The PDK used here is IHP SG13G2 with a modified .lib file: the timing, capacitance and power values were changed, while the .lef, .gds and wire RC files are unchanged. All results below are for the modified .lib, and differ from what the original PDK gives.

[config.mk]
export PLATFORM = ihp-sg13g2
export DESIGN_NAME = vfpu_core
export DESIGN_NICKNAME = d
export VERILOG_FILES = /design/src/rtl/vfpu_core.sv
export SDC_FILE = /design/constraint.sdc
export NUM_CORES = 1
export LEC_CHECK = 0
export ABC_CLOCK_PERIOD_IN_PS = 13480
export BUFFER_PORTS_ARGS = -buffer_cell sg13g2_buf_2
export CORE_UTILIZATION = 30
export DETAILED_ROUTE_END_ITERATION = 10
export GPL_TIMING_DRIVEN = 0
export LIB_FILES = /design/modified/sg13g2_stdcell_typ_1p20V_25C.lib
export PLACE_DENSITY = 0.57
export RECOVER_POWER = 50
export SETUP_SLACK_MARGIN = 0.5
export SYNTH_ARGS = -nofsm -noshare
export SYNTH_HDL_FRONTEND = slang
export SYNTH_SLANG_ARGS = --single-unit
[constraint.sdc]
create_clock -name clk_i -period 13.48 [get_ports clk_i]
set_clock_uncertainty 0.15 [all_clocks]
set_input_delay 1.348 -clock clk_i [delete_from_list [all_inputs] [get_ports clk_i]]
set_output_delay 1.348 -clock clk_i [all_outputs]
set_load 0.05 [all_outputs]
[src/rtl/vfpu_core.sv]
// Single-precision (binary32) add/subtract engine for the HWPE vector FPU.
// Three-stage, fixed-latency, non-stalling pipeline; denormals flush to zero.
package hwpe_ctrl_vfpu_package;
   typedef struct packed {
      logic        sign;
      logic [7:0]  exponent;
      logic [22:0] mantissa;
   } fp_t;

   typedef struct packed {
      logic [1:0] operation;
      logic [1:0] rounding_mode;
   } ctrl_vfpu_t;

   typedef struct packed {
      logic invalid;
      logic overflow;
      logic underflow;
      logic inexact;
      logic zero;
   } flags_vfpu_t;

   localparam logic [1:0] FP_OP_SUB       = 2'd1;
   localparam logic [1:0] FP_RM_NEAREST   = 2'd0;
   localparam logic [1:0] FP_RM_ZERO      = 2'd1;
   localparam logic [1:0] FP_RM_PLUS_INF  = 2'd2;
   localparam logic [1:0] FP_RM_MINUS_INF = 2'd3;
endpackage

module vfpu_core
   import hwpe_ctrl_vfpu_package::*;
(
   input  logic        clk_i,
   input  logic        rst_i,
   input  logic [31:0] operandA_i,
   input  logic [31:0] operandB_i,
   input  logic [3:0]  ctrl_vfpu_i,
   input  logic        operands_valid_i,
   output logic [31:0] result_o,
   output logic [4:0]  flags_vfpu_o,
   output logic        ready_o,
   output logic        done_o
);

   // Handshake: a beat is accepted on every rising edge where operands_valid_i=1
   // and ready_o=1; ready_o never drops outside reset, and each accepted beat
   // produces exactly one done_o pulse two edges later, in order.
   assign ready_o = ~rst_i;

   // ---------------- S1: unpack, specials, swap, align ----------------
   fp_t        a, b, u_spec_res;
   ctrl_vfpu_t ctrl;
   logic       a_nan, b_nan, a_inf, b_inf, a_zero, b_zero;
   logic       swap, eff_sub, sign_x, zero_sign, u_invalid, u_special;
   logic [23:0] sig_a, sig_b, sig_x, sig_y;
   logic [7:0]  exp_x, exp_y, exp_d;
   logic [49:0] y_wide;
   logic [26:0] x_al, y_al;

   assign ctrl = ctrl_vfpu_i;
   assign a    = operandA_i;
   assign b    = {operandB_i[31] ^ (ctrl.operation == FP_OP_SUB), operandB_i[30:0]};

   always_comb begin
      a_nan     = (&a.exponent) & (|a.mantissa);
      b_nan     = (&b.exponent) & (|b.mantissa);
      a_inf     = (&a.exponent) & ~(|a.mantissa);
      b_inf     = (&b.exponent) & ~(|b.mantissa);
      a_zero    = (a.exponent == 8'd0);
      b_zero    = (b.exponent == 8'd0);
      sig_a     = a_zero ? 24'd0 : {1'b1, a.mantissa};
      sig_b     = b_zero ? 24'd0 : {1'b1, b.mantissa};
      eff_sub   = a.sign ^ b.sign;
      u_invalid = a_nan | b_nan | (a_inf & b_inf & eff_sub);
      u_special = u_invalid | a_inf | b_inf;
      u_spec_res = u_invalid ? fp_t'(32'h7FC0_0000) : (a_inf ? a : b);
      swap      = {b.exponent, sig_b} > {a.exponent, sig_a};
      sign_x    = swap ? b.sign : a.sign;
      exp_x     = swap ? b.exponent : a.exponent;
      exp_y     = swap ? a.exponent : b.exponent;
      sig_x     = swap ? sig_b : sig_a;
      sig_y     = swap ? sig_a : sig_b;
      exp_d     = exp_x - exp_y;
      y_wide    = {sig_y, 26'd0} >> exp_d;
      x_al      = {sig_x, 3'b000};
      // Past 26 positions the smaller operand only survives as sticky.
      y_al      = (exp_d >= 8'd26) ? {26'd0, |sig_y} : {y_wide[49:24], |y_wide[23:0]};
      zero_sign = eff_sub ? (ctrl.rounding_mode == FP_RM_MINUS_INF) : sign_x;
   end

   logic        s1_valid, s1_special, s1_invalid, s1_sub, s1_sign, s1_zsign;
   logic [31:0] s1_spec_res;
   logic [7:0]  s1_exp;
   logic [26:0] s1_x, s1_y;
   logic [1:0]  s1_rm;

   always_ff @(posedge clk_i or posedge rst_i) begin
      if (rst_i) begin
         s1_valid    <= 1'b0;
         s1_special  <= 1'b0;
         s1_invalid  <= 1'b0;
         s1_sub      <= 1'b0;
         s1_sign     <= 1'b0;
         s1_zsign    <= 1'b0;
         s1_spec_res <= 32'd0;
         s1_exp      <= 8'd0;
         s1_x        <= 27'd0;
         s1_y        <= 27'd0;
         s1_rm       <= 2'd0;
      end else begin
         s1_valid <= operands_valid_i;
         if (operands_valid_i) begin
            s1_special  <= u_special;
            s1_invalid  <= u_invalid;
            s1_sub      <= eff_sub;
            s1_sign     <= sign_x;
            s1_zsign    <= zero_sign;
            s1_spec_res <= u_spec_res;
            s1_exp      <= exp_x;
            s1_x        <= x_al;
            s1_y        <= y_al;
            s1_rm       <= ctrl.rounding_mode;
         end
      end
   end

   // ---------------- S2: add/subtract, normalise ----------------
   logic [27:0] sum;
   logic [4:0]  lz;
   logic [26:0] norm;
   logic [9:0]  norm_exp;

   always_comb begin
      sum = s1_sub ? ({1'b0, s1_x} - {1'b0, s1_y}) : ({1'b0, s1_x} + {1'b0, s1_y});
      lz  = 5'd0;
      for (int i = 0; i < 27; i++) begin
         if (sum[i]) lz = 5'(26 - i);
      end
      if (sum[27]) begin
         norm     = {sum[27:2], sum[1] | sum[0]};
         norm_exp = {2'b00, s1_exp} + 10'd1;
      end else begin
         norm     = sum[26:0] << lz;
         norm_exp = {2'b00, s1_exp} - {5'd0, lz};
      end
   end

   logic        s2_valid, s2_special, s2_invalid, s2_sign, s2_zsign, s2_zero;
   logic [31:0] s2_spec_res;
   logic [9:0]  s2_exp;
   logic [26:0] s2_norm;
   logic [1:0]  s2_rm;

   always_ff @(posedge clk_i or posedge rst_i) begin
      if (rst_i) begin
         s2_valid    <= 1'b0;
         s2_special  <= 1'b0;
         s2_invalid  <= 1'b0;
         s2_sign     <= 1'b0;
         s2_zsign    <= 1'b0;
         s2_zero     <= 1'b0;
         s2_spec_res <= 32'd0;
         s2_exp      <= 10'd0;
         s2_norm     <= 27'd0;
         s2_rm       <= 2'd0;
      end else begin
         s2_valid <= s1_valid;
         if (s1_valid) begin
            s2_special  <= s1_special;
            s2_invalid  <= s1_invalid;
            s2_sign     <= s1_sign;
            s2_zsign    <= s1_zsign;
            s2_zero     <= (sum == 28'd0);
            s2_spec_res <= s1_spec_res;
            s2_exp      <= norm_exp;
            s2_norm     <= norm;
            s2_rm       <= s1_rm;
         end
      end
   end

   // ---------------- S3: round, pack ----------------
   logic [23:0] mant;
   logic        guard, round_bit, sticky, inexact, round_up, under, over;
   logic [24:0] rounded;
   logic [9:0]  exp_r;
   logic [22:0] mant_r;
   fp_t         res_n, max_fin, inf_val;
   flags_vfpu_t flg_n;

   always_comb begin
      {mant, guard, round_bit, sticky} = s2_norm;
      inexact = guard | round_bit | sticky;
      case (s2_rm)
         FP_RM_NEAREST:  round_up = guard & (round_bit | sticky | mant[0]);
         FP_RM_ZERO:     round_up = 1'b0;
         FP_RM_PLUS_INF: round_up = inexact & ~s2_sign;
         default:        round_up = inexact & s2_sign;
      endcase
      rounded = {1'b0, mant} + {24'd0, round_up};
      exp_r   = s2_exp + {9'd0, rounded[24]};
      mant_r  = rounded[24] ? rounded[23:1] : rounded[22:0];
      // Exponent is two's complement here; bit 9 marks a negative value.
      under   = s2_exp[9] | (s2_exp == 10'd0);
      over    = (exp_r >= 10'd255);
      max_fin = {s2_sign, 8'hFE, 23'h7F_FFFF};
      inf_val = {s2_sign, 8'hFF, 23'd0};
      flg_n   = '0;
      res_n   = {s2_sign, exp_r[7:0], mant_r};
      if (s2_special) begin
         res_n         = s2_spec_res;
         flg_n.invalid = s2_invalid;
      end else if (s2_zero) begin
         res_n      = {s2_zsign, 31'd0};
         flg_n.zero = 1'b1;
      end else if (under) begin
         res_n           = {s2_sign, 31'd0};
         flg_n.underflow = 1'b1;
         flg_n.inexact   = 1'b1;
      end else if (over) begin
         flg_n.overflow = 1'b1;
         flg_n.inexact  = 1'b1;
         case (s2_rm)
            FP_RM_NEAREST:  res_n = inf_val;
            FP_RM_ZERO:     res_n = max_fin;
            FP_RM_PLUS_INF: res_n = s2_sign ? max_fin : inf_val;
            default:        res_n = s2_sign ? inf_val : max_fin;
         endcase
      end else begin
         flg_n.inexact = inexact;
      end
   end

   always_ff @(posedge clk_i or posedge rst_i) begin
      if (rst_i) begin
         done_o       <= 1'b0;
         result_o     <= 32'd0;
         flags_vfpu_o <= 5'd0;
      end else begin
         done_o <= s2_valid;
         if (s2_valid) begin
            result_o     <= res_n;
            flags_vfpu_o <= flg_n;
         end
      end
   end

endmodule

[ihp-sg13g2_excerpts/config.mk]
# Excerpt of ihp-sg13g2/config.mk
# A value set with ?= is a default, which the design's own settings replace.
export DONT_USE_CELLS += \
sg13g2_lgcp_1 \
sg13g2_sighold \
sg13g2_slgcp_1 \
sg13g2_dfrbp_2
export CORE_MARGIN ?= 17.5
export PLACE_DENSITY ?= 0.65
export MIN_ROUTING_LAYER    ?= Metal2
export MAX_ROUTING_LAYER    ?= Metal5
[ihp-sg13g2_excerpts/tech.lef]
# Excerpt of ihp-sg13g2/lef/sg13g2_tech.lef
LAYER Metal2
  TYPE ROUTING ;
  DIRECTION VERTICAL ;
  PITCH 0.48 ;
  WIDTH 0.20 ;
END Metal2
LAYER Metal3
  TYPE ROUTING ;
  DIRECTION HORIZONTAL ;
  PITCH 0.42 ;
  WIDTH 0.20 ;
END Metal3
LAYER Metal4
  TYPE ROUTING ;
  DIRECTION VERTICAL ;
  PITCH 0.48 ;
  WIDTH 0.20 ;
END Metal4
LAYER Metal5
  TYPE ROUTING ;
  DIRECTION HORIZONTAL ;
  PITCH 0.42 ;
  WIDTH 0.20 ;
END Metal5
# Excerpt of ihp-sg13g2/lef/sg13g2_stdcell.lef
SITE CoreSite
  CLASS CORE ;
  SIZE 0.48 BY 3.78 ;
END CoreSite
[ihp-sg13g2_excerpts/setRC.tcl]
# Excerpt of ihp-sg13g2/setRC.tcl
# Resistance in kohm and capacitance in pF, per um of wire. Final timing uses extracted values instead.
set_layer_rc -layer Metal2 -resistance 2.53519E-03 -capacitance 1.69121E-04
set_layer_rc -layer Metal3 -resistance 1.54329E-03 -capacitance 1.82832E-04
set_layer_rc -layer Metal4 -resistance 6.31424E-04 -capacitance 1.66454E-04
set_layer_rc -layer Metal5 -resistance 6.84051E-04 -capacitance 8.57431E-05
set_wire_rc -signal -resistance 2.07259E-03 -capacitance 1.73072E-04
set_wire_rc -clock -resistance 2.48603E-03 -capacitance 1.44812E-04
[ihp-sg13g2_excerpts/modified/cells.lib]
/* modified .lib (not the original values) */
/* An excerpt, not the whole library; the values are the modified ones that the flow read. Cells:
   for some kinds of gate, the type with the most instances after synthesis of the first run. Some
   cells of the worst setup path after layout of the first run are included. Delay tables are given
   for some arcs of that path, cut to the rows and columns near its slews and loads. Of an arc's
   conditions, only those that set its delay on the path are kept. The other tables are samples, cut
   to their first index points. Other cells, attributes and tables are omitted. */
/* /design/modified/sg13g2_stdcell_typ_1p20V_25C.lib (modified) */
library (sg13g2_stdcell_typ_1p20V_25C) {
  delay_model : table_lookup;
  capacitive_load_unit (1,pf);
  leakage_power_unit : "1pW";
  time_unit : "1ns";
  voltage_unit : "1V";
  nom_voltage : 1.2;
  power_lut_template (POWER_7x7ds1) {
    variable_1 : input_transition_time;
    variable_2 : total_output_net_capacitance;
  }
  lu_table_template (TIMING_DELAY_7x7ds1) {
    variable_1 : input_net_transition;
    variable_2 : total_output_net_capacitance;
  }
  power_lut_template (passive_POWER_7x1ds1) {
    variable_1 : input_transition_time;
  }
  cell (sg13g2_a21oi_1) {
    area : 9.072;
    cell_leakage_power : 108.753;
    pin (Y) {
      direction : "output";
      function : "!((A1*A2)+B1)";
      max_capacitance : 0.3;
    }
    pin (A1) {
      direction : "input";
      capacitance : 0.00322489;
    }
    pin (A2) {
      direction : "input";
      capacitance : 0.00326295;
    }
    pin (B1) {
      direction : "input";
      capacitance : 0.00307977;
    }
  }
  cell (sg13g2_a221oi_1) {
    area : 14.5152;
    pin (Y) {
      direction : "output";
      function : "!((A1*A2)+(B1*B2)+C1)";
      max_capacitance : 0.3;
      timing () {
        related_pin : "B1";
        timing_sense : negative_unate;
        timing_type : combinational;
        when : "(A1 * !A2 * B2 * !C1)";
        cell_fall (TIMING_DELAY_7x7ds1) {
          index_1 ("0.0186, 0.0966, 0.174");
          index_2 ("0.001, 0.0234");
          values ( \
            "0.0479836, 0.14757", \
            "0.081097, 0.19201", \
            "0.102175, 0.231231" \
          );
        }
      }
    }
    pin (A1) {
      direction : "input";
      capacitance : 0.00317421;
    }
    pin (A2) {
      direction : "input";
      capacitance : 0.00321264;
    }
    pin (B1) {
      direction : "input";
      capacitance : 0.00312925;
    }
    pin (B2) {
      direction : "input";
      capacitance : 0.00323203;
    }
    pin (C1) {
      direction : "input";
      capacitance : 0.00305581;
    }
  }
  cell (sg13g2_and2_1) {
    area : 9.072;
    cell_leakage_power : 123.849;
    pin (X) {
      direction : "output";
      function : "(A*B)";
      max_capacitance : 0.3;
      timing () {
        related_pin : "A";
        timing_sense : positive_unate;
        timing_type : combinational;
        cell_rise (TIMING_DELAY_7x7ds1) {
          index_1 ("0.0186, 0.0966");
          index_2 ("0.001, 0.0234");
          values ( \
            "0.0503861, 0.102662", \
            "0.0748503, 0.127866" \
          );
        }
      }
    }
    pin (A) {
      direction : "input";
      capacitance : 0.00310192;
    }
    pin (B) {
      direction : "input";
      capacitance : 0.00309407;
    }
  }
  cell (sg13g2_buf_1) {
    area : 7.2576;
    cell_leakage_power : 141.206;
    pin (X) {
      direction : "output";
      function : "A";
      max_capacitance : 0.3;
    }
    pin (A) {
      direction : "input";
      capacitance : 0.00278397;
    }
  }
  cell (sg13g2_buf_2) {
    area : 9.072;
    pin (X) {
      direction : "output";
      function : "A";
      max_capacitance : 0.6;
      timing () {
        related_pin : "A";
        timing_sense : positive_unate;
        timing_type : combinational;
        cell_fall (TIMING_DELAY_7x7ds1) {
          index_1 ("0.0186, 0.0966, 0.174, 0.3294");
          index_2 ("0.001, 0.0468, 0.078");
          values ( \
            "0.0506696, 0.101731, 0.130896", \
            "0.0807828, 0.132924, 0.162159", \
            "0.100581, 0.154303, 0.183665", \
            "0.128512, 0.186183, 0.215497" \
          );
        }
      }
    }
    pin (A) {
      direction : "input";
      capacitance : 0.00322169;
    }
  }
  cell (sg13g2_dfrbpq_1) {
    area : 48.9888;
    cell_leakage_power : 796.405;
    pin (Q) {
      direction : "output";
      function : "IQ";
      max_capacitance : 0.3;
      timing () {
        related_pin : "CLK";
        timing_sense : non_unate;
        timing_type : rising_edge;
        cell_rise (TIMING_DELAY_7x7ds1) {
          index_1 ("0.0186, 0.0966");
          index_2 ("0.001, 0.0234, 0.039");
          values ( \
            "0.187574, 0.265867, 0.317846", \
            "0.23266, 0.311642, 0.363761" \
          );
        }
      }
    }
    pin (CLK) {
      direction : "input";
      capacitance : 0.00332362;
      internal_power () {
        rise_power (passive_POWER_7x1ds1) {
          index_1 ("0.0186, 0.0966, 0.174");
          values ( \
            "0.0111573, 0.0107671, 0.0107938" \
          );
        }
      }
    }
    pin (D) {
      direction : "input";
      capacitance : 0.00170354;
    }
    pin (RESET_B) {
      direction : "input";
      capacitance : 0.00610399;
    }
    ff (IQ,IQN) {
      clear : "RESET_B'";
      clocked_on : "CLK";
      next_state : "D";
    }
  }
  cell (sg13g2_inv_1) {
    area : 5.4432;
    cell_leakage_power : 68.0435;
    pin (Y) {
      direction : "output";
      function : "!(A)";
      max_capacitance : 0.3;
      timing () {
        related_pin : "A";
        timing_sense : negative_unate;
        timing_type : combinational;
        cell_rise (TIMING_DELAY_7x7ds1) {
          index_1 ("0.0186, 0.0966, 0.174");
          index_2 ("0.001, 0.0234");
          values ( \
            "0.0267341, 0.110366", \
            "0.0517834, 0.165593", \
            "0.0642971, 0.209339" \
          );
        }
      }
    }
    pin (A) {
      direction : "input";
      capacitance : 0.00369901;
    }
  }
  cell (sg13g2_mux2_1) {
    area : 18.144;
    cell_leakage_power : 273.436;
    pin (X) {
      direction : "output";
      function : "(!S*A0)+(S*A1)";
      max_capacitance : 0.3;
      timing () {
        related_pin : "A0";
        timing_sense : positive_unate;
        timing_type : combinational;
        cell_rise (TIMING_DELAY_7x7ds1) {
          index_1 ("0.0186, 0.0966, 0.174");
          index_2 ("0.001, 0.0234");
          values ( \
            "0.0544337, 0.103091", \
            "0.0789026, 0.127789", \
            "0.0955535, 0.145055" \
          );
        }
      }
      internal_power () {
        related_pin : "S";
        rise_power (POWER_7x7ds1) {
          index_1 ("0.0186, 0.0966, 0.174");
          index_2 ("0.001, 0.0234");
          values ( \
            "0.0110737, 0.011538", \
            "0.0109622, 0.011403", \
            "0.0109242, 0.0112786" \
          );
        }
      }
    }
    pin (A0) {
      direction : "input";
      capacitance : 0.00339227;
    }
    pin (A1) {
      direction : "input";
      capacitance : 0.00351922;
    }
    pin (S) {
      direction : "input";
      capacitance : 0.00616138;
    }
  }
  cell (sg13g2_nand2_1) {
    area : 7.2576;
    cell_leakage_power : 81.2456;
    pin (Y) {
      direction : "output";
      function : "!(A*B)";
      max_capacitance : 0.3;
    }
    pin (A) {
      direction : "input";
      capacitance : 0.00421346;
    }
    pin (B) {
      direction : "input";
      capacitance : 0.00434806;
    }
  }
  cell (sg13g2_nand4_1) {
    area : 10.8864;
    pin (Y) {
      direction : "output";
      function : "!(A*B*C*D)";
      max_capacitance : 0.3;
      timing () {
        related_pin : "A";
        timing_sense : negative_unate;
        timing_type : combinational;
        cell_fall (TIMING_DELAY_7x7ds1) {
          index_1 ("0.0966, 0.174");
          index_2 ("0.001, 0.0234");
          values ( \
            "0.0791196, 0.256026", \
            "0.0966178, 0.287608" \
          );
        }
      }
    }
    pin (A) {
      direction : "input";
      capacitance : 0.0041917;
    }
    pin (B) {
      direction : "input";
      capacitance : 0.0043951;
    }
    pin (C) {
      direction : "input";
      capacitance : 0.00442244;
    }
    pin (D) {
      direction : "input";
      capacitance : 0.00437904;
    }
  }
  cell (sg13g2_nor2_1) {
    area : 7.2576;
    cell_leakage_power : 142.628;
    pin (Y) {
      direction : "output";
      function : "!(A+B)";
      max_capacitance : 0.3;
    }
    pin (A) {
      direction : "input";
      capacitance : 0.00346638;
    }
    pin (B) {
      direction : "input";
      capacitance : 0.00332773;
    }
  }
  cell (sg13g2_nor4_2) {
    area : 21.7728;
    pin (Y) {
      direction : "output";
      function : "!(A+B+C+D)";
      max_capacitance : 0.6;
      timing () {
        related_pin : "B";
        timing_sense : negative_unate;
        timing_type : combinational;
        cell_rise (TIMING_DELAY_7x7ds1) {
          index_1 ("0.0186, 0.0966");
          index_2 ("0.001, 0.0468, 0.078");
          values ( \
            "0.126618, 0.453639, 0.67321", \
            "0.156809, 0.485411, 0.705421" \
          );
        }
      }
    }
    pin (A) {
      direction : "input";
      capacitance : 0.00656512;
    }
    pin (B) {
      direction : "input";
      capacitance : 0.00651756;
    }
    pin (C) {
      direction : "input";
      capacitance : 0.00646615;
    }
    pin (D) {
      direction : "input";
      capacitance : 0.00630873;
    }
  }
  cell (sg13g2_o21ai_1) {
    area : 9.072;
    cell_leakage_power : 157.034;
    pin (Y) {
      direction : "output";
      function : "!((A1+A2)*B1)";
      max_capacitance : 0.3;
      timing () {
        related_pin : "A2";
        timing_sense : negative_unate;
        timing_type : combinational;
        cell_rise (TIMING_DELAY_7x7ds1) {
          index_1 ("0.0966, 0.174");
          index_2 ("0.001, 0.0234");
          values ( \
            "0.066802, 0.191514", \
            "0.0824919, 0.217964" \
          );
        }
      }
      internal_power () {
        related_pin : "B1";
        rise_power (POWER_7x7ds1) {
          index_1 ("0.0186, 0.0966, 0.174");
          index_2 ("0.001, 0.0234");
          values ( \
            "0.0012946, 0.00168719", \
            "0.00117737, 0.00150676", \
            "0.00129071, 0.00139619" \
          );
        }
      }
    }
    pin (A1) {
      direction : "input";
      capacitance : 0.00380985;
    }
    pin (A2) {
      direction : "input";
      capacitance : 0.00377488;
    }
    pin (B1) {
      direction : "input";
      capacitance : 0.00362688;
    }
  }
  cell (sg13g2_or2_1) {
    area : 9.072;
    cell_leakage_power : 143.619;
    pin (X) {
      direction : "output";
      function : "(A+B)";
      max_capacitance : 0.3;
    }
    pin (A) {
      direction : "input";
      capacitance : 0.00286375;
    }
    pin (B) {
      direction : "input";
      capacitance : 0.00266466;
    }
  }
  cell (sg13g2_or4_1) {
    area : 14.5152;
    pin (X) {
      direction : "output";
      function : "(A+B+C+D)";
      max_capacitance : 0.3;
      timing () {
        related_pin : "B";
        timing_sense : positive_unate;
        timing_type : combinational;
        cell_fall (TIMING_DELAY_7x7ds1) {
          index_1 ("0.0186, 0.0966, 0.174");
          index_2 ("0.001, 0.0234, 0.039");
          values ( \
            "0.161379, 0.23875, 0.275451", \
            "0.184987, 0.262497, 0.29936", \
            "0.202615, 0.280668, 0.317739" \
          );
        }
      }
    }
    pin (A) {
      direction : "input";
      capacitance : 0.00300191;
    }
    pin (B) {
      direction : "input";
      capacitance : 0.00289669;
    }
    pin (C) {
      direction : "input";
      capacitance : 0.00285869;
    }
    pin (D) {
      direction : "input";
      capacitance : 0.00276346;
    }
  }
  cell (sg13g2_xnor2_1) {
    area : 14.5152;
    cell_leakage_power : 303.837;
    pin (Y) {
      direction : "output";
      function : "!(A^B)";
      max_capacitance : 0.3;
      timing () {
        related_pin : "A";
        timing_sense : non_unate;
        timing_type : combinational;
        cell_rise (TIMING_DELAY_7x7ds1) {
          index_1 ("0.0186, 0.0966");
          index_2 ("0.001, 0.0234, 0.039");
          values ( \
            "0.0435169, 0.149132, 0.221078", \
            "0.0655502, 0.174866, 0.247103" \
          );
        }
      }
    }
    pin (A) {
      direction : "input";
      capacitance : 0.00573423;
    }
    pin (B) {
      direction : "input";
      capacitance : 0.00519008;
    }
  }
}
(results with the modified .lib)
Word level (Yosys, flattened, before mapping)
Cells that the tools add are included.
- $add $sub $neg: 7
- magnitude comparators: 3
- eq/ne operators: 4
- shifts and indexed selects: 2
- muxes and demuxes: 59
- bitwise gates (word level): 25
- reduce and logical (&&, ||, !) cells: 11
- operator list (cell ; count):
    2-to-1 mux 32 bit ; 8
    2-to-1 mux 5 bit ; 27
    2-to-1 mux 24 bit ; 4
    case mux 32 bit (3 select lines) ; 1
    2-to-1 mux 27 bit ; 2
    >> shifter 50 x 8 -> 50 bit ; 1
    OR reduction 24 bit ; 2
    OR reduction 23 bit ; 2
    > comparator 32 bit ; 1
    adder 27 x 27 -> 28 bit ; 1
    logical NOT 28 bit ; 1
    2-to-1 mux 28 bit ; 1
    subtractor 27 x 27 -> 28 bit ; 1
    left shift 27 x 5 -> 27 bit ; 1
    adder 24 x 1 -> 25 bit ; 1
    2-to-1 mux 23 bit ; 1
    logical NOT 8 bit ; 2
    2-to-1 mux 8 bit ; 2
    AND reduction 8 bit ; 2
    adder 10 x 1 -> 10 bit ; 1
    greater-or-equal comparator 10 x 8 -> 1 bit, second input constant ; 1
    logical NOT 10 bit ; 1
    2-to-1 mux 10 bit ; 1
    bitwise OR 1 bit ; 10
    14 further kinds ; 36
- flip-flop bits (word level): 214
- input port bits: 71
- output and inout port bits: 39
- logic and storage cells: 135

Depth between registers and ports, before layout
Gate-level depths: netlist of the first run.
- depth after elaboration: 31
- gate-level depth with buffers: 26

Worst setup path before layout of the first run
OpenSTA, ideal clock, no wires.
- path type: in2out
- start: input rst_i
- end: output ready_o
- arrival: 6.241 ns
- required time: 11.982 ns
- slack: 5.741 ns
- stages: 1
- path through: inv_1
- longest elaborated chain between the ends: 1
- RTL lines (item ; line ; text):
    from (decl) ; 34 ; input logic rst_i,
    inverter 1 bit ; 48 ; assign ready_o = ~rst_i;
    to (decl) ; 41 ; output logic ready_o,
Every way passes these cells.

Worst setup path in the final report of the first run
- start: input operandA_i[29]
- end: register s1_y[0]
- longest elaborated chain between the ends: 8
- RTL lines (item ; line ; text):
    from (decl) ; 35 ; input logic [31:0] operandA_i,
    logical NOT 8 bit ; 69 ; a_zero = (a.exponent == 8'd0);
    2-to-1 mux 24 bit ; 71 ; sig_a = a_zero ? 24'd0 : {1'b1, a.mantissa};
    > comparator 32 bit ; 77 ; swap = {b.exponent, sig_b} > {a.exponent, sig_a};
    2-to-1 mux 8 bit, on equally long branches ; 79, 80 ;
    subtractor 8 bit ; 83 ; exp_d = exp_x - exp_y;
    >> shifter 50 x 8 -> 50 bit ; 84 ; y_wide = {sig_y, 26'd0} >> exp_d;
    OR reduction 24 bit ; 87 ; y_al = (exp_d >= 8'd26) ? {26'd0, |sig_y} : {y_wide[49:24], |y_wide[23:0]};
    2-to-1 mux 27 bit * ; 87 ;
    to (signal assigned) ; 121 ; s1_y <= y_al;
    to (decl) ; 94 ; logic [26:0] s1_x, s1_y;
Mark *: on every way between the ends. The rest lies on a longest branch, timed or not.
A chain may end at the register's enable or synchronous reset.

Cells and area after synthesis of the first run, for the excerpt's cell types
- instances and area (library cell ; count ; total area (um2)):
    o21ai_1 ; 258 ; 2340.6
    nand2_1 ; 251 ; 1821.7
    nor2_1 ; 232 ; 1683.8
    dfrbpq_1 ; 214 ; 10483.6
    buf_1 ; 209 ; 1516.8
    a21oi_1 ; 202 ; 1832.5
    inv_1 ; 150 ; 816.5
    mux2_1 ; 116 ; 2104.7
    a221oi_1 ; 83 ; 1204.8
    and2_1 ; 76 ; 689.5
    buf_2 ; 72 ; 653.2
    xnor2_1 ; 50 ; 725.8
    nand4_1 ; 35 ; 381.0
    or2_1 ; 30 ; 272.2
    nor4_2 ; 19 ; 413.7
    or4_1 ; 18 ; 261.3
    other types (21) ; 711 ; 8709.8
    all cells ; 2726 ; 35911.2

Worst setup path after layout of the first run, arc by arc
Loads are pin plus wire capacitance. Wire resistance can move a delay away from a plain table lookup.
- path type: in2reg
- arrival at the input port: 1.3480 ns
- arc by arc (library cell ; pins ; edges ; input wire delay (ns) ; input transition (ns) ; output load (pF) ; arc delay (ns)):
    buf_2 ; A->X ; fall->fall ; 0.0000 ; 0.0001 ; 0.0149 ; 0.0589
    buf_8 ; A->X ; fall->fall ; 0.0001 ; 0.0284 ; 0.0224 ; 0.0624
    buf_1 ; A->X ; fall->fall ; 0.0003 ; 0.0198 ; 0.0471 ; 0.1335
    nor4_2 ; A->Y ; fall->rise ; 0.0005 ; 0.1247 ; 0.0378 ; 0.4336
    nand2_2 ; A->Y ; rise->fall ; 0.0010 ; 0.4309 ; 0.0134 ; 0.1327
    buf_2 ; A->X ; fall->fall ; 0.0002 ; 0.1026 ; 0.0242 ; 0.1084
    buf_1 ; A->X ; fall->fall ; 0.0002 ; 0.0419 ; 0.0649 ; 0.1733
    nand2_1 ; B->Y ; fall->rise ; 0.0004 ; 0.1697 ; 0.0102 ; 0.1012
    o21ai_1 ; A1->Y ; rise->fall ; 0.0001 ; 0.0750 ; 0.0042 ; 0.0611
    nor3_1 ; A->Y ; fall->rise ; 0.0000 ; 0.0374 ; 0.0125 ; 0.2206
    a221oi_1 ; C1->Y ; rise->fall ; 0.0001 ; 0.2247 ; 0.0076 ; 0.1057
    o21ai_1 ; A2->Y ; fall->rise ; 0.0001 ; 0.1238 ; 0.0230 ; 0.1979
    [... 6 more ...] ; - ; - ; - ; - ; - ; -
    nor3_1 ; C->Y ; rise->fall ; 0.0003 ; 0.2436 ; 0.0072 ; 0.1155
    nor4_2 ; B->Y ; fall->rise ; 0.0000 ; 0.0863 ; 0.0368 ; 0.4089
    a21oi_1 ; A2->Y ; rise->fall ; 0.0013 ; 0.4242 ; 0.0037 ; 0.1552
    buf_2 ; A->X ; fall->fall ; 0.0000 ; 0.0950 ; 0.0196 ; 0.1011
    buf_1 ; A->X ; fall->fall ; 0.0002 ; 0.0361 ; 0.0459 ; 0.1372
    buf_4 ; A->X ; fall->fall ; 0.0002 ; 0.1216 ; 0.0193 ; 0.1002
    buf_1 ; A->X ; fall->fall ; 0.0001 ; 0.0269 ; 0.0493 ; 0.1398
    o21ai_1 ; B1->Y ; fall->rise ; 0.0007 ; 0.1304 ; 0.0190 ; 0.1075
    nand4_1 ; A->Y ; rise->fall ; 0.0004 ; 0.1652 ; 0.0040 ; 0.1199
    or4_1 ; B->X ; fall->fall ; 0.0000 ; 0.0965 ; 0.0080 ; 0.2093
    o21ai_1 ; A1->Y ; fall->rise ; 0.0001 ; 0.0502 ; 0.0067 ; 0.0902
    a221oi_1 ; B1->Y ; rise->fall ; 0.0001 ; 0.0767 ; 0.0057 ; 0.0952
- arrival: 5.7324 ns
- required time: 13.3785 ns
- slack: 7.6461 ns

(results with the modified .lib)
==> impl_summary.md, run 1 <==
Worst setup path
The slowest stage of the critical path is the sg13g2_nor4_2 cell. The cell with the most instances on the worst path is sg13g2_buf_1. The buffer and inverter count on the worst path is 13. The family with the most delay on the worst path is simple AND/OR/NAND/NOR gates. In this design, the stage delay of the slowest critical-path cell is 0.43 ns. The element type at the critical path end is a flop. The data arrival time at the worst-slack endpoint is 5.73 ns. The critical path is of the input port to flop type. The worst setup path is launched from an input port. STA puts the critical path data required time at approximately 13 ns. The highest net fanout along the worst path is 8.

Timing
For this run, the top clock speed supported by timing is ~0.17 GHz. The final-report hold violation count is 0. The minimum period implied by the final worst setup slack is 5.83 ns.

The slew at the pin with the worst max-slew slack is 0.605 ns. The count of final max-slew check failures was 0. The final setup violation count is 0.

The remaining max-slew budget at the tightest pin is 0.759. The number of max-fanout violations in the final report is 0. Adding up every negative setup slack in the final design gives 0 ns.

The post-route clock period utilization is 0.433. Setup repair after global routing left no endpoint under its margin.

Logic synthesis
The sequential cell area fraction in the yosys report is 0.292. Dividing the synthesized area by the synthesized cell count gives 13.2 sq um. Of the total synthesized cell area, the portion taken by XOR and XNOR cells is 0.0327. After synthesis, the netlist uses 37 different library cells.

For this run, the number of Yosys warnings is 1. The synthesized netlist occupies a cell area of 0.0359 sq mm. The post-synthesis compound-gate area fraction is 0.211. The dominant combinational cell family by area after synthesis is simple AND/OR/NAND/NOR gates.

After technology mapping, the gate count stands at 2726. The multiplexer share of the synthesized area is 0.0926. Of the total synthesized cell area, the portion taken by AND, OR, NAND and NOR gates is 0.271. The number of synthesized register bits is 214. The top flip-flop cell by instance count after synthesis is sg13g2_dfrbpq_1. The net count after synthesis is between 2000 and 3000.

GRT
Entering global routing, the biggest net connects 9 pins. The first global-routing pass estimated 164 mm of wire. The initial antenna violation count is 0. The number of global-route vias before repair is between 20000 and 25000. Summed over all layers, the global routing overflow is 0. The aggregate global-route resource usage is 0.0988.

Job
The number of max-cap violations is 0.

CTS
The H-tree depth is 2. Gates resized during post-CTS repair numbered 0. TritonCTS built the clock tree. CTS placed an instance of sg13g2_buf_16 at the clock tree root. The quantity of hold-fixing buffers added after cts is 0. After clock tree synthesis, the clock-pin slew on the worst setup and hold paths is 0.02 ns. Clock tree synthesis found a total of 214 sinks. In this run, CTS created clock tree buffers numbering 32. The post-CTS setup buffer count is 0.

The later pin in the worst-skew pair is clocked with a latency of 0.23 ns. The longest clock path from root to sink contains 3 buffers.

Cells and area
At the end of the flow, the number of nets in the layout was just over 3000. The filler cells instantiated in the layout total ~8000. The library cell used most frequently in the layout, excluding fill and tap cells, is sg13g2_buf_1.

In the layout the commonest cells are 448 x sg13g2_buf_1, 258 x sg13g2_o21ai_1, 251 x sg13g2_nand2_1, 232 x sg13g2_nor2_1, 214 x sg13g2_dfrbpq_1. The area growth from synthesis to layout is 10.0%. The non-filler instance count after layout is 3039.

Of the cells placed in the final design, the portion with a size suffix greater than 1 is 0.0777. The diode insertion count for antenna repair is 0.

Die
The die covers around 0.15 sq mm. The overall die width is 381 um. After floorplanning, the core was divided into 91 placement rows.

110 I/O pins were placed. The placeable core region is 0.119 sq mm. For this configuration, the core starts out at a cell density of 0.302. The count of inserted tapcells is 0.

The die is between 300 and 400 um tall.

Drt
Summed over all nets, wire length on Metal4 after detailed routing comes to 7.50 mm. The number of vias per cell is 7.17. The detail-routed net length per standard cell is about 37 um. The first routing iteration left between 1500 and 2000 violations. The final layout contains routed wiring with a total length of roughly 110 mm.

The total iterations of the first detailed-routing run is 5. In the final routing, the length of wire on Metal2 measures 52.0 mm. The detail route stage leaves a number of antenna-violating nets equal to 0. The Metal3 routed wirelength is 52.9 mm. The number of design rule violations left after detail routing is 0. The final route contains 21800 vias.

Place
The instance count after placement with tap cells included is approximately 3000. Once detailed placement completed, the half-perimeter wirelength came to 94.8 mm. Routability-driven placement finished with a final weighted congestion of ~0.54. Input and output buffers added on the ports amount to 80.

Pwr
The analysis attributes to cell leakage a power of 8.01 uW. The worst-case IR drop observed on VDD is about 2.5 mV. The power density relative to cell area is 73.4 mW/mm^2.

Run status
The run finished with clean final reports.

Worst hold path
The path type of the worst min-delay path is flop to flop.
-- stage by stage --
step	worst slack (ns)	util	total power (uW)	hold slack [ns]	area [sq um]
after floorplan	5.70	-	1960	0.0844	35900
after global placement	3.37	0.308	2270	0.108	36600
after detailed placement	7.50	0.320	2280	0.110	38100
after CTS	7.77	0.333	2890	0.114	39600
after global routing	7.44	0.332	3020	0.124	39500
final	7.65	0.332	2900	0.115	39500
-- power breakdown --
part / internal [uW] / total, uW / switching [uW]
logic: 467 / 1210 / 742
clock network: 383 / 613 / 223
registers: 1020 / 1080 / 61.0
-- synthesized netlist by cell type (4+ instances only) --
master	n	area (sq um)
sg13g2_inv_1	150	816
sg13g2_nand2b_1	61	553
sg13g2_a21oi_1	202	1830
sg13g2_nand3b_1	10	127
sg13g2_buf_2	72	653
sg13g2_nand2_1	251	1820
sg13g2_mux2_1	116	2100
sg13g2_dfrbpq_1	214	10500
sg13g2_and2_1	76	689
sg13g2_nor4_2	19	414
sg13g2_nand4_1	35	381
sg13g2_nor4_1	26	283
sg13g2_mux4_1	32	1220
sg13g2_or2_1	30	272
sg13g2_nor2_2	9	98.0
sg13g2_xnor2_1	50	726
sg13g2_nand3_1	132	1200
sg13g2_nor3_1	73	662
sg13g2_a21o_1	53	673
sg13g2_xor2_1	31	450
sg13g2_buf_4	31	450
sg13g2_a221oi_1	83	1200
sg13g2_a22oi_1	127	1380
sg13g2_and3_1	22	279
sg13g2_buf_8	8	189
sg13g2_buf_1	209	1520
sg13g2_and4_1	13	189
sg13g2_nor3_2	7	114
sg13g2_or4_1	18	261
sg13g2_or3_1	24	305
sg13g2_nand2_2	4	43.5
sg13g2_nor2b_1	36	327
sg13g2_a21oi_2	10	145
sg13g2_o21ai_1	258	2340
sg13g2_nor2_1	232	1680
-- logic make-up (layout without fill, tap and decap cells) --
group           after synthesis  count (layout)
mux                         148             148
simple gates               1080            1080
xor+xnor                     81              81
compound gates              733             733
flops                       214             214
buf+inv                     470             783
-- registers in the layout (all words and copies together) (netlist names), 2 cells and up --
name	count
s1_x	24
s2_norm	27
s1_y	27
s2_rm	2
s1_rm	2
s1_exp	8
s2_spec_res	32
result_o	32
s2_exp	10
flags_vfpu_o	5
s1_spec_res	32
-- metal layers --
layer	global-route usage	part of all wire
Metal2	0.227	0.46
Metal3	0.167	0.47
Metal4	0.00658	0.067
Metal5	0	0.0026
-- cell type report --
cell class / instances / area, sq um / share of cell area
sequential: 214 / 10500 / 0.265
inverter: 150 / 816 / 0.0207
clock inverter: 1 / 7.26 / 0.000184
clock buffer: 33 / 1500 / 0.0379
timing repair buffer: 279 / 2100 / 0.0531
buffer: 320 / 2810 / 0.0711
multi-input combinational: 2042 / 21800 / 0.552
-- worst reg2reg max path, delay by kind of cell (launching register included) --
kind                      cells  stage delay [ns]
DFF                           1             0.23
muxes                         2             0.27
and+or+nand+nor               5             0.51
AOI/OAI and AO/OA             9             1.67
xor gates and xnor gates      1             0.15
buffers and inverters        13             1.63
-- worst paths after layout --
check	startpoint	to	slack (ns)	cells past startpoint
min	s2_valid	done_o	0.12	0
max	operandA_i[29]	s1_y[0]	7.65	30
max reg2reg	s1_y[1]	s2_norm[24]	8.73	30
max in group asynchronous	rst_i	result_o[14]	10.77	7
min reg2reg	s2_valid	done_o	0.12	0
min in group asynchronous	rst_i	s1_y[2]	1.55	3
Power figures use the tool's default switching activity.
==> run 2: changes to the inputs <==
ABC_CLOCK_PERIOD_IN_PS = 5000   (was 13480)
PLACE_DENSITY = 0.58   (was 0.57)
clock period = 5 ns   (was 13.48 ns; I/O delays follow)
(results with the modified .lib)
==> run 2 against run 1 <==
Final cell count rose by 1.2%. Sequential power rose to 2.7 times the previous value. Register-to-register slack worse by 8.0 ns. First-iteration DRC count down 0.71%. Largest cell class unchanged.
==> impl_summary.md, run 2 (synthesis results as in run 1) <==
Run status
Outcome: completed (unchanged).

Timing
The setup TNS is 0 ns (unchanged). The final-report hold violation count is 0 (unchanged). The number of max-fanout violations in the final report is 0 (unchanged). Unrepaired setup endpoints after global routing: yes (was no). The count of final max-slew check failures is 0 (unchanged). The minimum period implied by the final worst setup slack is 4.47 ns.

The remaining max-slew budget at the tightest pin is 0.771 (was 0.759). The maximum frequency from static timing analysis is 0.224 GHz. The post-route clock period utilization is 0.894.

The slew at the pin with the worst max-slew slack is 0.575 ns (was 0.605 ns). The final setup violation count was 0 (unchanged). The worst slack on hold paths is 0.106 ns (was 0.115 ns).

GRT
The Metal2 track utilization from global routing is 0.228 (was 0.227). The aggregate global-route resource usage was 0.0993 (was 0.0988). The maximum number of pins on one net before global-route repair is 9 (unchanged). The leftover overflow at the end of global routing is 0 (unchanged).

The first-pass GRT wire length is 165 mm (was 164 mm). The most congested layer reported by global routing was Metal2 (unchanged). The global routing usage on Metal4 was 0.00840 (was 0.00658). The number of global-route vias before repair is 21300 (was 21200). The initial antenna violation count came to 0 (unchanged).

The Metal3 layer usage reported by global route was 0.165 (was 0.167).

Die
The initial standard-cell utilization of the core is 0.302 (unchanged). The area enclosed by the die boundary is 0.145 sq mm (unchanged). The overall die width came to 381 um (unchanged). The placeable core region came to 0.119 sq mm (unchanged). The number of ports placed on the die boundary was 110 (unchanged). The standard-cell row count was 91 (unchanged).

The die extent in y came to 381 um (unchanged). The count of inserted tapcells is 0 (unchanged).

Worst setup path
The required arrival time at the worst endpoint is 4.89 ns (was 13.38 ns). The highest net fanout along the worst path is 8 (unchanged). The data arrival time at the worst-slack endpoint is 4.36 ns (was 5.73 ns).

The critical path start-end classification is input port to flop (unchanged). The sort of element at the start of the critical path is an input port (unchanged). The cell with the most instances on the worst path is sg13g2_buf_2 (was sg13g2_buf_1).

The critical path's largest stage delay is 0.26 ns (was 0.43 ns). The cell with the biggest individual delay on the critical path is sg13g2_nor4_2 (unchanged). The element type at the critical path end is a flop (unchanged).

Cells and area
Largest registers: result_o (32), s1_spec_res (32), s2_spec_res (32) (unchanged). The number of nets in the finished design is 3145 (was 3110). The leading cell type in the layout, fill and taps excluded is sg13g2_buf_1 (unchanged).

The area used by multi-input combinational logic came to 0.0219 sq mm (was 0.0218 sq mm). Most frequent cells in the layout: 453 x sg13g2_buf_1, 258 x sg13g2_o21ai_1, 250 x sg13g2_nand2_1, 229 x sg13g2_nor2_1, 214 x sg13g2_dfrbpq_1 (was 448 x sg13g2_buf_1, 258 x sg13g2_o21ai_1, 251 x sg13g2_nand2_1, 232 x sg13g2_nor2_1, 214 x sg13g2_dfrbpq_1). The diode insertion count for antenna repair is 0 (unchanged).

The proportion of layout cells with a drive suffix above 1 was 0.0901 (was 0.0777). The synthesis-to-finish area growth is 11.2% (was 10.0%). The total of fill cells in the finished design is 8027 (was 8019).

The register area is 0.0105 sq mm (unchanged).

Drt
The residual antenna-violating net count after detailed routing is 0 (unchanged). The Metal3 routed wirelength came to 52.4 mm (was 52.9 mm). The via count of the routed design is 22000 (was 21800).

The detail-routed net length per standard cell is 36.9 um (was 37.1 um). The detailed-route wire length was 114 mm (was 113 mm). The wire length on Metal4 is 9.16 mm (was 7.50 mm). The number of design rule violations left after detail routing is 0 (unchanged). The number of vias per cell is 7.14 (was 7.17).

The total iterations of the first detailed-routing run is 5 (unchanged). The Metal2 layer wirelength in the final routing is 51.5 mm (was 52.0 mm). The number of design-rule violations left by the first detailed-router iteration is 1668 (was 1680).

Job
The number of max-cap violations came to 0 (unchanged).

CTS
The H-tree depth was 2 (unchanged). The clock tree from TritonCTS was done (unchanged). The maximum clock insertion buffer count is 3 (unchanged).

The quantity of hold-fixing buffers added after cts is 0 (unchanged). The total clock buffers created by CTS is 32 (unchanged). The number of clock sinks seen by CTS came to 214 (unchanged). The root cell of the clock tree was sg13g2_buf_16 (unchanged). The clock slew at the register clock pins of the worst setup and hold paths is 0.02 ns (about the same). The insertion delay to the later sink of the worst-skew pair was 0.23 ns (about the same).

Pwr
The maximum resistive drop on vdd is 3.53 mV (was 2.54 mV). The power density relative to cell area came to 196 mW/mm^2 (was 73.4 mW/mm^2). The cell leakage power came to 7.97 uW (was 8.01 uW).

Place
The final RePlAce weighted congestion is 0.549 (was 0.542). The half-perimeter wire length of the detailed placement result is 95.2 mm (was 94.8 mm). The number of buffers added on ports is 80 (unchanged).

Worst hold path
The path type of the worst min-delay path is flop to flop (unchanged).
run 2: cell count changes in the layout (fill, tap and decap cells not counted):
cell and change:
sg13g2_nor2_2 +3, sg13g2_buf_4 +3, sg13g2_nor3_2 +2, sg13g2_nand2_1 -1, sg13g2_nand2_2 +1, sg13g2_nor2_1 -3
sg13g2_buf_2 +27, sg13g2_nor4_2 +5, sg13g2_nor4_1 -5, sg13g2_nor3_1 -2, sg13g2_buf_1 +5
run 2: area by class of cell:
type,instances,share of cell area
plain buffers,320,0.0703
clock buffers,33,0.0375
clock inverters,1,0.000182
inverters,150,0.0204
multi-input cells,2042,0.548
flip-flops and latches,214,0.263
repair buffers,314,0.0607
run 2: worst max-delay path: cells and delay by family:
| family | cells | cell delay [ns] |
|---|---|---|
| buffers and inverters | 14 | 1.58 |
| AOI/OAI and AO/OA | 8 | 1.01 |
| and+or+nand+nor | 8 | 1.27 |
run 2: layer usage:
| metal | vias to the layer above | share of wire |
|---|---|---|
| Metal5 | - | 0.0044 |
| Metal4 | 57 | 0.081 |
| Metal3 | 1054 | 0.46 |
| Metal2 | 10400 | 0.45 |
| Metal1 | 10500 | - |
run 2: path summary, 6_finish.rpt:
path                       slack (ns)  cells after the start      startpoint               to
setup / recovery                 0.53                     30  operandA_i[25]          s1_y[0]
hold / removal                   0.11                      0        s2_valid           done_o
setup reg to reg                 0.76                     27         s1_y[1]      s2_norm[21]
hold reg to reg                  0.11                      0        s2_valid           done_o
max in group asynchronous        2.98                      8           rst_i  s2_spec_res[30]
min in group asynchronous        0.60                      3           rst_i          s1_y[9]
run 2: timing repair:
item | in CTS | in global routing
setup endpoints to repair | 23 | 56
resized for setup | 4 | 25
pin swaps | 8 | 21
setup buffers | 9 | 25
run 2: power by group:
| group | internal [uW] | switching, uW |
|---|---|---|
| registers | 2750 | 162 |
| logic | 1280 | 2010 |
| clock network | 1030 | 590 |
| total | 5060 | 2760 |
run 2: through the flow:
stage               cell area, sq um   util  power [uW]  setup WS (ns)  instances
global route                   39900  0.336        8160          0.453       3074
CTS                            39700  0.334        7770          0.452       3049
detailed placement             38100  0.320        6140         -0.140       3006
floorplan                      35900      -        5260           1.05       2726
finish                         39900  0.336        7830          0.530       3074
global placement               36600  0.308        6060         -0.120       2806
==> run 3: changes to the inputs <==
--- a/constraint.sdc
+++ b/constraint.sdc
@@ -4,2 +4,2 @@
 set_output_delay 0.5 -clock clk_i [all_outputs]
-set_load 0.05 [all_outputs]
+set_load 0.005 [all_outputs]
(results with the modified .lib)
==> run 3 against run 2 <==
Setup slack improved by 0.027 ns. Clock-buffer cell count unchanged. Non-clock buffer count unchanged. Wire length decreased by 0.10%. Hold slack about the same. Register-to-register slack about the same. Cell area about the same. Critical path depth unchanged. Combinational power decreased by 4%. Final cell count unchanged. Sequential power about the same. Largest power group unchanged. Highest routed layer unchanged.
==> impl_summary.md, run 3 (synthesis results as in run 1) <==
Cells and area
The synthesis-to-finish area growth was 11.2% (about the same). The utilization after layout is 0.336 (about the same). The cell area after layout is 0.0399 sq mm (about the same).

Most frequent cells in the layout: 449 x sg13g2_buf_1, 258 x sg13g2_o21ai_1, 250 x sg13g2_nand2_1, 229 x sg13g2_nor2_1, 214 x sg13g2_dfrbpq_1 (was 453 x sg13g2_buf_1, 258 x sg13g2_o21ai_1, 250 x sg13g2_nand2_1, 229 x sg13g2_nor2_1, 214 x sg13g2_dfrbpq_1). The proportion of layout cells with a drive suffix above 1 is 0.0914 (was 0.0901). The total of fill cells in the finished design came to 8025 (was 8027). The diode insertion count for antenna repair is 0 (unchanged). Largest registers: result_o (32), s1_spec_res (32), s2_spec_res (32) (unchanged).

The leading cell type in the layout, fill and taps excluded is sg13g2_buf_1 (unchanged). The number of nets in the finished design is 3145 (unchanged).

Worst setup path
The critical path start-end classification was input port to flop (unchanged). The cell with the most instances on the worst path is sg13g2_buf_1 (was sg13g2_buf_2). The required arrival time at the worst endpoint is 4.90 ns (was 4.89 ns). The element type at the critical path end is a flop (unchanged).

The critical path's largest stage delay is 0.27 ns (was 0.26 ns). The family with the most delay on the worst path is simple AND/OR/NAND/NOR gates (was buffers and inverters). The highest net fanout along the worst path is 8 (unchanged).

The buffer and inverter count on the worst path is 13 (was 14). The data arrival time at the worst-slack endpoint is 4.34 ns (was 4.36 ns). The sort of element at the start of the critical path is an input port (unchanged).

The cell with the biggest individual delay on the critical path is sg13g2_nor4_2 (unchanged).

Die
The area enclosed by the die boundary is 0.145 sq mm (unchanged). The placeable core region is 0.119 sq mm (unchanged). The standard-cell row count is 91 (unchanged). The count of inserted tapcells came to 0 (unchanged). The initial standard-cell utilization of the core came to 0.302 (unchanged). The overall die width is 381 um (unchanged). The number of ports placed on the die boundary is 110 (unchanged). The die extent in y is 381 um (unchanged).

Timing
The final setup violation count is 0 (unchanged). The count of final max-slew check failures is 0 (unchanged). The remaining max-slew budget at the tightest pin came to 0.781 (was 0.771). Unrepaired setup endpoints after global routing: yes (unchanged).

The number of max-fanout violations in the final report is 0 (unchanged). The slack of the critical path is 0.557 ns (was 0.530 ns). The minimum period implied by the final worst setup slack is 4.44 ns (was 4.47 ns). The slew at the pin with the worst max-slew slack came to 0.550 ns (was 0.575 ns). The post-route clock period utilization came to 0.889 (was 0.894). The worst slack on hold paths is 0.106 ns (about the same).

The maximum frequency from static timing analysis is 0.225 GHz (was 0.224 GHz). The final-report hold violation count was 0 (unchanged).

CTS
The clock tree from TritonCTS is done (unchanged). The total clock buffers created by CTS is 32 (unchanged). The clock slew at the register clock pins of the worst setup and hold paths was 0.02 ns (about the same). The H-tree depth is 2 (unchanged). The quantity of hold-fixing buffers added after cts is 0 (unchanged). The number of clock sinks seen by CTS is 214 (unchanged). The insertion delay to the later sink of the worst-skew pair came to 0.23 ns (about the same). The maximum clock insertion buffer count is 3 (unchanged).

The root cell of the clock tree is sg13g2_buf_16 (unchanged).

Drt
The Metal2 layer wirelength in the final routing is 51.1 mm (was 51.5 mm). The number of design rule violations left after detail routing is 0 (unchanged). The detailed-route wire length is 113 mm (was 114 mm). The Metal3 routed wirelength is 52.2 mm (was 52.4 mm).

The total iterations of the first detailed-routing run came to 5 (unchanged). The wire length on Metal4 came to 9.51 mm (was 9.16 mm). The via count of the routed design is 22000 (about the same). The residual antenna-violating net count after detailed routing was 0 (unchanged). The detail-routed net length per standard cell is 36.9 um (about the same).

The number of design-rule violations left by the first detailed-router iteration is 1803 (was 1668). The number of vias per cell is 7.16 (was 7.14).

GRT
The maximum number of pins on one net before global-route repair came to 9 (unchanged). The initial antenna violation count is 0 (unchanged). The number of global-route vias before repair is 21300 (unchanged).

The leftover overflow at the end of global routing is 0 (unchanged). The aggregate global-route resource usage is 0.0993 (unchanged). The first-pass GRT wire length is 165 mm (unchanged).

Pwr
The portion of total power attributed to the clock network is 0.212 (was 0.208). The register share of total power is 0.378 (was 0.372). The cell leakage power came to 7.97 uW (about the same). The power density relative to cell area is 193 mW/mm^2 (was 196 mW/mm^2). The maximum resistive drop on vdd is 3.52 mV (was 3.53 mV). The switching portion of total power came to 0.341 (was 0.353). The part of the power in combinational logic came to 0.410 (was 0.420). The cell-internal power came to 5060 uW (about the same). The switching power total is 2620 uW (was 2760 uW).

Place
The half-perimeter wire length of the detailed placement result came to 95.2 mm (unchanged). The final RePlAce weighted congestion was 0.549 (unchanged). The setup slack after placement was -0.140 ns (unchanged). The placed instance area is 0.0381 sq mm (unchanged). The number of buffers added on ports is 80 (unchanged).

Worst hold path
The path type of the worst min-delay path is flop to flop (unchanged).

Run status
Outcome: completed (unchanged).

Job
The number of max-cap violations is 0 (unchanged).
==> run 3: layout make-up <==
| cell class | count | area [sq um] | area share |
|---|---|---|---|
| clock inverter | 1 | 7.26 | 0.000182 |
| timing repair buffer | 314 | 2430 | 0.0608 |
| inverter | 150 | 816 | 0.0204 |
| multi-input combinational | 2042 | 21900 | 0.548 |
| buffer | 320 | 2810 | 0.0703 |
| clock buffer | 33 | 1500 | 0.0375 |
| sequential | 214 | 10500 | 0.263 |
==> run 3: path summary, 6_finish.rpt <==
check	endpoint	start	slack, ns	cells past startpoint
worst max-delay path	s1_y[0]	operandA_i[25]	0.56	30
worst min-delay path	done_o	s2_valid	0.11	0
max in group asynchronous	s2_spec_res[30]	rst_i	2.98	8
worst max register to register	s2_norm[24]	s1_y[1]	0.77	31
worst min register to register	done_o	s2_valid	0.11	0
min in group asynchronous	s1_y[9]	rst_i	0.59	3
==> run 3: what timing repair did <==
item | CTS | global route
resized for setup | 4 | 25
setup buffers | 9 | 25
endpoints found under the setup margin | 23 | 56
pin swaps | 8 | 21
endpoints found under the hold margin | 0 | 0
==> run 3: power groups by stage <==
stage | Clock [uW] | Sequential (uW) | Combinational (uW)
3_5_place_dp | 0 | 2930 | 3080
3_3_place_gp | 0 | 2960 | 2960
2_1_floorplan | 0 | 2890 | 2230
5_1_grt | 1690 | 2940 | 3390
4_1_cts | 1630 | 2920 | 3090
6_report | 1630 | 2910 | 3150
==> run 3: layer usage <==
metal   global-route usage  part of all wire  vias up
Metal5            0.000946            0.0058        -
Metal4             0.00840             0.084       69
Metal2               0.228              0.45    10400
Metal1                   -                 -    10500
Metal3               0.165              0.46     1075
==> run 3: through the flow <==
stage,power (uW),instances,setup TNS [ns]
2_1_floorplan,5120,2726,0
3_3_place_gp,5920,2806,-4.26
3_5_place_dp,6010,3006,-0.263
4_1_cts,7630,3049,0
5_1_grt,8020,3074,0
6_report,7690,3074,0
==> run 3: worst register-to-register path, delay by kind of cell, from the launching register on <==
family                 cells  stage delay (ns)
buffers and inverters     14             1.44
muxes                      2             0.24
and+or+nand+nor            6             0.71
AOI/OAI and AO/OA          9             1.33
DFF                        1             0.22
